<file path="config.mk">
export PLATFORM = asap7
export DESIGN_NAME = ped_crossing_ctrl
export DESIGN_NICKNAME = d
export VERILOG_FILES = /design/src/rtl/ped_crossing_ctrl.sv
export SDC_FILE = /design/constraint.sdc
export NUM_CORES = 1
export LEC_CHECK = 0
export BUFFER_PORTS_ARGS = -buffer_cell BUFx2_ASAP7_75t_R
export CORE_MARGIN = 1
export CORE_UTILIZATION = 55
export CORNER = BC
export CTS_CLUSTER_DIAMETER = 20
export CTS_CLUSTER_SIZE = 8
export DETAILED_ROUTE_END_ITERATION = 6
export PLACE_DENSITY_LB_ADDON = 0.1
export SLEW_MARGIN = 20
export SYNTH_ARGS = -nofsm -noshare
export SYNTH_HDL_FRONTEND = slang
export SYNTH_SLANG_ARGS = --single-unit
</file>
<file path="constraint.sdc">
# times in ps, capacitances in fF
create_clock -name clk -period 220 [get_ports clk]
set_input_delay 11 -clock clk [delete_from_list [all_inputs] [get_ports clk]]
set_output_delay 11 -clock clk [all_outputs]
set_load 2 [all_outputs]
</file>
<file path="src/rtl/ped_crossing_ctrl.sv">
// Pedestrian-crossing controller: latches button presses and grants WALK then a
// flashing clearance phase inside a vehicle-red window, with a sticky safety fault.
module ped_crossing_ctrl #(
  parameter int unsigned WALK_TIME  = 3,
  parameter int unsigned CLEAR_TIME = 2
) (
  input  logic clk,
  input  logic reset,
  input  logic red,
  input  logic yellow,
  input  logic green,
  input  logic ped_btn,
  output logic walk,
  output logic dont_walk,
  output logic flash,
  output logic req_pending,
  output logic fault
);

  localparam int unsigned CNT_W = 4;

  typedef enum logic [1:0] {
    IDLE  = 2'd0,
    WALK  = 2'd1,
    CLEAR = 2'd2
  } state_t;

  state_t             state_q, state_d;
  logic [CNT_W-1:0]   cnt_q, cnt_d;
  logic               s1_q, s1_d;
  logic               s2_q, s2_d;
  logic               s2_dly_q, s2_dly_d;
  logic               red_dly_q, red_dly_d;
  logic               req_pending_q, req_pending_d;
  logic               fault_q, fault_d;
  logic               walk_q, walk_d;
  logic               dont_walk_q, dont_walk_d;
  logic               flash_q, flash_d;

  logic               press_c;
  logic               red_rise_c;
  logic               onehot_ok_c;
  logic               abort_c;

  always_comb begin
    press_c     = s2_q & ~s2_dly_q;
    red_rise_c  = red & ~red_dly_q;
    onehot_ok_c = ({red, yellow, green} == 3'b100) ||
                  ({red, yellow, green} == 3'b010) ||
                  ({red, yellow, green} == 3'b001);
    abort_c     = ~red | ~onehot_ok_c;
  end

  // Next-state, counter, request latch and registered lamp decode
  always_comb begin
    state_d       = state_q;
    cnt_d         = cnt_q;
    s1_d          = ped_btn;
    s2_d          = s1_q;
    s2_dly_d      = s2_q;
    red_dly_d     = red;
    fault_d       = fault_q | ~onehot_ok_c;
    req_pending_d = req_pending_q | press_c;
    walk_d        = 1'b0;
    dont_walk_d   = 1'b1;
    flash_d       = 1'b0;

    unique case (state_q)
      IDLE: begin
        if (req_pending_q && red_rise_c && onehot_ok_c && !fault_q) begin
          state_d       = WALK;
          cnt_d         = CNT_W'(WALK_TIME - 1);
          req_pending_d = 1'b0;
        end
      end
      WALK: begin
        if (abort_c) begin
          state_d = IDLE;
          cnt_d   = '0;
          fault_d = 1'b1;
        end else if (cnt_q == '0) begin
          state_d = CLEAR;
          cnt_d   = CNT_W'(CLEAR_TIME - 1);
        end else begin
          cnt_d = cnt_q - CNT_W'(1);
        end
      end
      CLEAR: begin
        if (abort_c) begin
          state_d = IDLE;
          cnt_d   = '0;
          fault_d = 1'b1;
        end else if (cnt_q == '0) begin
          state_d = IDLE;
        end else begin
          cnt_d = cnt_q - CNT_W'(1);
        end
      end
      default: begin
        state_d = IDLE;
        cnt_d   = '0;
      end
    endcase

    // Lamps follow the state being entered so they are pure flop outputs
    unique case (state_d)
      WALK: begin
        walk_d      = 1'b1;
        dont_walk_d = 1'b0;
      end
      CLEAR: begin
        flash_d     = 1'b1;
        dont_walk_d = (state_q == CLEAR) ? ~dont_walk_q : 1'b1;
      end
      default: begin
        dont_walk_d = 1'b1;
      end
    endcase
  end

  always_ff @(posedge clk or posedge reset) begin
    if (reset) begin
      state_q       <= IDLE;
      cnt_q         <= '0;
      s1_q          <= 1'b0;
      s2_q          <= 1'b0;
      s2_dly_q      <= 1'b0;
      red_dly_q     <= 1'b0;
      req_pending_q <= 1'b0;
      fault_q       <= 1'b0;
      walk_q        <= 1'b0;
      dont_walk_q   <= 1'b1;
      flash_q       <= 1'b0;
    end else begin
      state_q       <= state_d;
      cnt_q         <= cnt_d;
      s1_q          <= s1_d;
      s2_q          <= s2_d;
      s2_dly_q      <= s2_dly_d;
      red_dly_q     <= red_dly_d;
      req_pending_q <= req_pending_d;
      fault_q       <= fault_d;
      walk_q        <= walk_d;
      dont_walk_q   <= dont_walk_d;
      flash_q       <= flash_d;
    end
  end

  assign walk        = walk_q;
  assign dont_walk   = dont_walk_q;
  assign flash       = flash_q;
  assign req_pending = req_pending_q;
  assign fault       = fault_q;

endmodule

</file>
Word level (Yosys, flattened, before mapping)
Cells that the tools add are included.
Widths: inputs -> output; s select.

storage, ports and cells
  word-level logic and storage cells = 61
  input port bits = 6
  output and inout bits = 5
  flip-flop bits (word level) = 15

cells by class
  bitwise gates (word level) = 10
  $add $sub $neg = 1
  mux-type cells = 20
  reduce and logical (&&, ||, !) cells = 10
  equal/unequal tests = 9

operator list
  cell                 number
  $mux 4               5
  $pmux 4 s3           1
  $mux 2               5
  $mux 1               7
  $pmux 2 s3           1
  $not 1->1            5
  $eq 2x1->1 const B   2
  $eq 2x2->1 const B   2
  $logic_not 4->1      1
  $sub 4x1->4 const B  1
  $eq 3x1->1 const B   1
  $eq 3x2->1 const B   1
  $eq 3x3->1 const B   1
  $logic_and 1x1->1    3
  $ne 3x3->1 const B   1
  $or 1x1->1           3
  $and 1x1->1          2
  $logic_not 2->1      1
  $logic_or 1x1->1     2
  $ne 2x2->1 const B   1
  $pmux 1 s2           1
  $reduce_and 2->1     1
  $reduce_or 2->1      1
  $logic_not 1->1      1

Logic depth before layout (Yosys ltp)
Gate-level depths: netlist (run 1).

  word-level depth = 9
  mapped depth = 6
  gate-level depth less buffers = 5

Worst setup path after synthesis (run 1)
OpenSTA, ideal clock, no wires.

  path type = register to register
  start point = register cnt_q[1]
  end point = register cnt_q[0]
  library setup time = 14.6 ps
  cell stages (with the launch flop) = 6
  data required time = 205.4 ps
  setup slack = 54.3 ps
  arrival time = 151.0 ps
  cells stage by stage = DFFASRHQNx1 -> AND3x4 -> NAND2x1 -> OR4x1 -> AND5x1 -> AO21x2

on the way
  longest elaborated chain between the ends = 4
  elaborated cells between the ends (all ways) = 6
  those cells by class = 1 x eq/ne; 3 x mux; 2 x reduce/logical

ends and longest elaborated chain
  element                 line    text
  from (decl)             29      logic [CNT_W-1:0] cnt_q, cnt_d;
  from (signal assigned)  136     cnt_q <= cnt_d;
  $logic_not 4->1 (*)     81, 93
  $mux 4                  81      end else if (cnt_q == '0) begin
  $mux 4                  77      if (abort_c) begin
  $pmux 4 s3              68      unique case (state_q)

Every way passes the cells marked *; elsewhere a longest branch is shown, timed or not.
A chain may end at the register's enable or synchronous reset.

Final worst setup path (run 1)
  start point = register fault_q (netlist: fault)
  end point = register cnt_q[0]

on the way
  longest elaborated chain between the ends = 4

ends and longest elaborated chain
  element                            line  text
  from (decl)                        35    logic fault_q, fault_d;
  from (signal assigned)             142   fault_q <= fault_d;
  $logic_not 1->1                    70    if (req_pending_q && red_rise_c && onehot_ok_c && !fault_q) begin
  $logic_and 1x1->1                  70
  $ne 2x2->1 (no source line)        --
  $reduce_and 2->1 (no source line)  --

Every way passes these cells.

==> impl_summary.log, run 1 <==
[metrics] post-route DRC violation count: 0
[metrics] time the worst path needs with I/O delays and setup: 178 ps
[metrics] maximum number of pins on one net before global-route repair: 14
[metrics] CTS resizes: 0
[metrics] hold depth: 3
[metrics] Core Area: about 17 um^2
[metrics] R2R Path End: cnt_q[0]$_DFFE_PP0P_
[metrics] WL M3: 82 um
[metrics] Inserted Diodes: 0
[metrics] number of top-level design ports: 11
[metrics] CTS sink cnt: 13
[metrics] synthesized area divided by synthesized cell count: 0.138 um^2
[metrics] clock insertion delay at the later pin of the skew report: 31 ps
[metrics] remaining antenna violation count after routing: 0
[metrics] number of cells produced by synthesis: between 70 and 80
[metrics] Total Negative Setup Slacks: 0 ps
[metrics] busiest layer in global routing: M2
[metrics] static leakage power: 7.29 nW
[metrics] WL final: 179 um
[metrics] power density over the cells: ~12,000 nW/um^2
[metrics] global router's overall resource usage: 6.16%
[metrics] cell area after synthesis: roughly 11 um^2
[metrics] CTS tree: done
[metrics] DRC marker count from the first detailed-route iteration: 3
[metrics] count of standard-cell rows: 15
[metrics] required time worst endpoint: roughly 240 ps
[metrics] fraction of the yosys area taken by sequential cells: 46.5%
[metrics] Area growth syn-to-layout: 26.3%
[metrics] flip-flop and latch count after synthesis: 13
[metrics] Max Transition Viols Final: 0
[metrics] number of H-tree branching levels: 1
[metrics] Via Count: 797
[metrics] area enclosed by the die boundary: about 41 um^2
[metrics] detailed placement HPWL: 131 um
[metrics] die extent in y: roughly 6.4 um
[metrics] vias in the first global route: 715
[metrics] number of maximum-capacitance constraint violations: 0
[metrics] slew at the pin closest to its max-slew limit: 83.7 ps
[metrics] utilization of the core after routing: 76.5%
[metrics] endpoint kind of the worst setup timing path: register
[metrics] cell internal pwr: 0.000120 W
[metrics] clock group share of total power: 49.5%
[metrics] count of warnings emitted by yosys: 1
[metrics] maximum operating frequency: around 5.6 GHz
[metrics] worst vdd rail ir drop: 4.67 mV
[metrics] proportion of power drawn by flip-flops and latches: 41.9%
[metrics] setup repair after global routing missed its margin: false
[metrics] number of nets at the end of the flow: roughly 110
[metrics] data arrival time of the critical path: 198 ps
[metrics] top library cells by usage in the layout, fill and taps aside: BUFx2, DFFASRHQNx1, TIEHIx1
[metrics] R2R cell count: 5
[metrics] detail-routed via count per cell: 5.82
[metrics] Global Route M4 Usage: between 2 and 2.5%
[metrics] WL/cell: 1.31 um
[metrics] worst hold-check path type: input pin to register
[metrics] total CTS buffers: 3
[metrics] switch share: 25.2%
[metrics] effective utilization at floorplan: 60.6%
[metrics] number of endpoints failing setup at the final stage: 0
[metrics] largest clock skew in the final design: 2.20 ps
[metrics] Post-CTS Repair Setup Buffers: 0
[metrics] fill cell total of the finished layout: between 80 and 90
[metrics] switching power: 0.0000406 W
[metrics] chip width: 6.39 um
[metrics] Routed M4 length: between 15 and 20 um
[metrics] number of buffers added on ports: 10
[metrics] launching element of the worst setup path: fault$_DFF_PP0_
[metrics] detailed-routing wirelength on M2: just under 70 um
[metrics] global placer's final weighted congestion: 0.485
[metrics] library cell used as clock root buffer: BUFx2
[metrics] total congestion overflow after global routing: 0
[metrics] run status: finished, final reports clean
[metrics] peak fanout along the critical path: 6
[metrics] M3 routing resource usage after global routing: slightly above 10%
[metrics] number of optimization iterations in the first detailed-route pass: 2
[metrics] synth unique cells: 27
[metrics] category of the critical setup timing path: register to register
[metrics] Comb pwr share: 8.6%
[metrics] GR Layer Usage M2: approximately 14%
[metrics] Max-Slew Margin vs Limit: ~74%
[metrics] most common library cell in the layout ignoring fill and taps: BUFx2
[metrics] maximum number of buffers from clock root to sink: 2
[metrics] CP Capture Point: cnt_q[0]$_DFFE_PP0P_
[metrics] final critical-path share of the clock period: between 80% and 90%
[metrics] wire length of the first global-routing pass: 315 um
[metrics] launch instance of the worst register-to-register path: fault$_DFF_PP0_
[metrics] clock transition at the registers of the reported paths: 19 ps
[metrics] final number of hold-violating endpoints: 0
[metrics] fraction of final layout cells sized beyond drive strength 1: 38.3%
[metrics] element type at the critical path start: register
[metrics] worst reg2reg setup slack: between 40 and 50 ps
critical path, stage by stage, from the launching register on:
cell	delay [ps]
DFFASRHQNx1	46
NAND2x1	8
OR5x1	51
NAND2x2	18
AND5x1	30
AO21x2	13
flip-flops by register name, summed over array words and instances, names as in the netlist:
name,cells
cnt_q,4
dont_walk,1
fault,1
red_dly_q,1
req_pending,1
s1_q,1
s2_dly_d,1
s2_dly_q,1
state_q,1
walk,1
cell usage after synthesis (all sizes together):
cell,number,area share [%]
OA21,4,3.9
NOR2,1,0.83
AOI22,1,1.4
AND5,1,1.1
AND2,6,5.0
AND3,4,4.4
XOR2,1,1.5
OA211,1,1.1
OR4,6,5.8
AO221,1,1.4
NAND2,6,5.5
INV,15,6.6
OR3,2,1.8
AND4,1,0.96
OR5,1,1.1
BUF,2,2.2
DFFASRHQN,13,46
TIEHI,1,0.41
OR2,2,1.7
AOI21,1,1.1
AO21,7,5.9
cell families (layout without fill, tap and decap cells):
group,Yosys count,after routing,share of synthesized area (%)
AO/OA/AOI/OAI,15,15,14.7
buffers and inverters,17,35,8.80
AND/OR/NAND/NOR,30,30,28.1
flip-flops,13,13,46.5
XOR/XNOR,1,1,1.51
other,1,13,0.413
worst min-delay path by stage:
stage | start | endpoint | slack (ps)
final | red | red_dly_q$_DFF_PP0_ | 7
after global routing | red | red_dly_q$_DFF_PP0_ | 6
after CTS | red | red_dly_q$_DFF_PP0_ | 7
after detailed placement | ped_btn | s1_q$_DFF_PP0_ | 12
after global placement | ped_btn | s1_q$_DFF_PP0_ | 12
after floorplan | red | red_dly_q$_DFF_PP0_ | 1
through the flow:
stage / hold slack, ps / worst slack (ps) / instances / area, um^2 / power, W
after global placement: 12.1 / 47.5 / 127 / 12.5 / 0.0000805
after detailed placement: 12.1 / 44.5 / 127 / 12.5 / 0.0000807
after CTS: 6.60 / 43.0 / 137 / 13.4 / 0.000161
after global routing: 5.88 / 38.0 / 137 / 13.4 / 0.000165
after floorplan: 1.03 / 54.3 / 89 / 11.1 / 0.0000767
final: 6.73 / 42.3 / 137 / 13.4 / 0.000161
layer usage:
layer  up-vias  share of wire [%]
M1         304                  -
M2         435                 38
M3          48                 46
M4          10                9.5
M5           0                6.1
M6           0                  0
M7           -                  0
power groups by stage:
| stage | Clock (W) | Sequential, W | Combinational (W) |
|---|---|---|---|
| final | 0.0000797 | 0.0000675 | 0.0000138 |
| after global routing | 0.0000834 | 0.0000675 | 0.0000145 |
| after CTS | 0.0000800 | 0.0000675 | 0.0000136 |
| after detailed placement | 0 | 0.0000694 | 0.0000113 |
| after global placement | 0 | 0.0000694 | 0.0000111 |
| after floorplan | 0 | 0.0000693 | 0.00000749 |
what timing repair did:
action                     in CTS  in global routing
hold endpoints to repair       14                  0
hold buffers                    6                  0
setup endpoints to repair       0                  0
final cells by class:
| class | instances | area (um^2) | share of cell area [%] |
|---|---|---|---|
| sequential | 13 | 4.93 | 36.8 |
| multi-input combinational | 46 | 4.69 | 35.1 |
| timing repair buffer | 16 | 1.17 | 8.71 |
| tap | 30 | 0.875 | 6.54 |
| inverter | 15 | 0.700 | 5.23 |
| tie | 13 | 0.569 | 4.25 |
| clock buffer | 4 | 0.452 | 3.38 |
Power figures use the tool's default switching activity.
==> run 2: changes to the inputs <==
==> constraint.sdc (replaced) <==
# times in ps, capacitances in fF
create_clock -name clk -period 180 [get_ports clk]
set_input_delay 9 -clock clk [delete_from_list [all_inputs] [get_ports clk]]
set_output_delay 9 -clock clk [all_outputs]
set_load 2 [all_outputs]
==> run 2 against run 1 <==
Against the previous run:
- critical path depth unchanged
- count of clock-buffer cells in the layout unchanged
- first-iteration DRC count up 130%
- non-clock buffer count rose by 3
- total power rose by 1.1%
- combinational power up 22%
- global-route usage shrank 0.11 points
- final cell count is 2.2% higher
- sequential share of layout area decreased by 0.28 points
- hold slack got worse by 0.60 ps
- flip-flop and latch count is the same
- clock power is 21% lower
- critical path type unchanged
- critical endpoint unchanged
- largest cell class unchanged
- largest power group is now registers
==> impl_summary.log, run 2 (synthesized netlist as in run 1, its figures left out) <==
[metrics] run status: finished, final reports clean
[metrics] maximum operating frequency: 6.13 GHz (+8.9%)
[metrics] WL final: 182 um (+1.7%)
[metrics] number of endpoints failing setup at the final stage: 0 (unchanged)
[metrics] vias in the first global route: 762 (+6.6%)
[metrics] WL/cell: 1.30 um (-0.50%)
[metrics] post-route DRC violation count: 0 (unchanged)
[metrics] M3 routing resource usage after global routing: 12.2% (+1.9 points)
[metrics] die extent in y: 6.39 um (unchanged)
[metrics] Core Area: 17.5 um^2 (unchanged)
[metrics] Final Total Pwr: 0.000163 W (+1.1%)
[metrics] Area growth syn-to-layout: 27.2%
[metrics] endpoint kind of the worst setup timing path: register
[metrics] Max-Slew Margin vs Limit: 74.7% (+0.89 points)
[metrics] Max Transition Viols Final: 0 (unchanged)
[metrics] area enclosed by the die boundary: 40.8 um^2 (unchanged)
[metrics] power density over the cells: 12,100 nW/um^2 (+0.34%)
[metrics] Global Route M4 Usage: 2.14% (-0.31 points)
[metrics] global placer's final weighted congestion: 0.512 (+5.6%)
[metrics] final number of hold-violating endpoints: 0 (unchanged)
[metrics] Inserted Diodes: 0 (unchanged)
[metrics] largest clock skew in the final design: 1.59 ps (-0.609 ps)
[metrics] GR Layer Usage M2: 12.9% (-1.4 points)
[metrics] worst vdd rail ir drop: 4.70 mV (+0.73%)
[metrics] worst hold-check path type: input pin to async pin
[metrics] number of nets at the end of the flow: 117 (+2.6%)
[metrics] fraction of final layout cells sized beyond drive strength 1: 40.0% (+1.7 points)
[metrics] Hold Slack: 6.13 ps (-0.599 ps)
[metrics] combined area of the multi-input logic cells: 4.69 um^2 (unchanged)
[metrics] sequential cell area: 4.93 um^2 (unchanged)
[metrics] effective utilization at floorplan: 60.6% (unchanged)
[metrics] slew at the pin closest to its max-slew limit: 80.9 ps (-2.85 ps)
[metrics] setup repair after global routing missed its margin: false
[metrics] flip-flop count of the largest register, all copies and words added: 4 (unchanged)
[metrics] Via Count: 792 (-0.63%)
[metrics] CTS tree: done
[metrics] CP Cell Sequence: AND3x4 > NAND2x1 > OR4x1 > AND5x1 > AO21x2
[metrics] top library cells by usage in the layout, fill and taps aside: BUFx2, DFFASRHQNx1, TIEHIx1
[metrics] required time worst endpoint: 197 ps (-43 ps)
[metrics] peak fanout along the critical path: 6 (unchanged)
[metrics] cell area after layout: 13.5 um^2 (+0.76%)
[metrics] clock insertion delay at the later pin of the skew report: 30 ps (-2 ps)
[metrics] global router's overall resource usage: 6.05% (-0.11 points)
[metrics] standard cell area after detailed placement: 12.8 um^2 (+2.1%)
[metrics] element type at the critical path start: register
[metrics] final critical-path share of the clock period: 90.7% (+9.9 points)
[metrics] data arrival time of the critical path: 180 ps (-18 ps)
[metrics] clock transition at the registers of the reported paths: 17 ps (-2 ps)
[metrics] number of buffers added on ports: 10 (unchanged)
[metrics] busiest layer in global routing: M2
[metrics] library cell used as clock root buffer: BUFx2
[metrics] Total Negative Setup Slacks: 0 ps (unchanged)
[metrics] total congestion overflow after global routing: 0 (unchanged)
[metrics] utilization of the core after routing: 77.1% (+0.58 points)
[metrics] category of the critical setup timing path: register to register
[metrics] count of standard-cell rows: 15 (unchanged)
[metrics] CTS sink cnt: 13 (unchanged)
[metrics] chip width: 6.39 um (unchanged)
[metrics] detail-routed via count per cell: 5.66 (-2.8%)
[metrics] time the worst path needs with I/O delays and setup: 163 ps (-14.5 ps)
[metrics] wire length of the first global-routing pass: 320 um (+1.6%)
[metrics] number of H-tree branching levels: 1 (unchanged)
[metrics] number of maximum-capacitance constraint violations: 0 (unchanged)
[metrics] maximum number of buffers from clock root to sink: 2 (unchanged)
[metrics] static leakage power: 7.52 nW (+3.2%)
[metrics] maximum number of pins on one net before global-route repair: 14 (unchanged)
[metrics] Max stage delay on crit path: 46 ps (-5 ps)
[metrics] detailed placement HPWL: 139 um (+6.1%)
[metrics] critical-path cell with the highest stage delay: DFFASRHQNx1
[metrics] number of optimization iterations in the first detailed-route pass: 2 (unchanged)
[metrics] DRC marker count from the first detailed-route iteration: 7 (+4)
[metrics] total CTS buffers: 3 (unchanged)
[metrics] remaining antenna violation count after routing: 0 (unchanged)
[metrics] register with the most flip-flops: cnt_q
[metrics] most common library cell in the layout ignoring fill and taps: BUFx2
[metrics] fill cell total of the finished layout: 90 (+7.1%)
[metrics] number of top-level design ports: 11 (unchanged)
## run 2: cell types whose count changed in the layout (fill, tap and decap cells not counted), sizes merged
cell / before / now
BUF: 20 / 23
## run 2: metal layers
metal / wire (um) / vias up
M1: - / 310
M2: 63 / 414
M3: 93 / 58
M4: 20 / 10
M5: 4 / 0
M6: 0 / 0
M7: 0 / -
## run 2: final cells by class
class                           count  area share [%]
Tie cell                           13            4.22
Clock buffer                        4            2.16
Timing Repair Buffer               19            10.6
Sequential cell                    13            36.5
Inverter                           15            5.19
Multi-Input combinational cell     46            34.8
Tap cell                           30            6.49
## run 2: worst paths after layout
check / slack [ps] / to / cells past startpoint / from
setup / recovery: 17 / cnt_q[0]$_DFFE_PP0P_ / 5 / cnt_q[1]$_DFFE_PP0P_
min in group clk: 8 / red_dly_q$_DFF_PP0_ / 3 / red
max in group asynchronous: 136 / dont_walk$_DFF_PP1_ / 3 / reset
hold reg to reg: 32 / s2_dly_d$_DFF_PP0_ / 1 / s1_q$_DFF_PP0_
hold / removal: 6 / s2_dly_q$_DFF_PP0_ / 3 / reset
setup reg to reg: 17 / cnt_q[0]$_DFFE_PP0P_ / 5 / cnt_q[1]$_DFFE_PP0P_
## run 2: where the power goes
| group | switching [W] | leakage, nW | internal (W) |
|---|---|---|---|
| Clock | 0.0000335 | 0.174 | 0.0000295 |
| Sequential | 0.00000168 | 1.50 | 0.0000810 |
| Combinational | 0.0000105 | 5.84 | 0.00000648 |
| Total | 0.0000457 | 7.52 | 0.000117 |
## run 2: critical path: cells and delay by family (launching register included)
| family | cells | cell delay, ps |
|---|---|---|
| simple gates | 4 | 91 |
| compound gates | 1 | 13 |
| flops | 1 | 46 |
## run 2: timing repair
action / CTS / global route
hold buffers: 6 / 0
hold endpoints to repair: 14 / 0
setup buffers: 0 / 0
resized for setup: 0 / 0
## run 2: per-stage QoR
step	std cells	setup slack [ps]
after CTS	140	17.7
after floorplan	89	14.3
final	140	16.8
after global routing	140	13.9
after detailed placement	130	19.6
after global placement	130	19.3
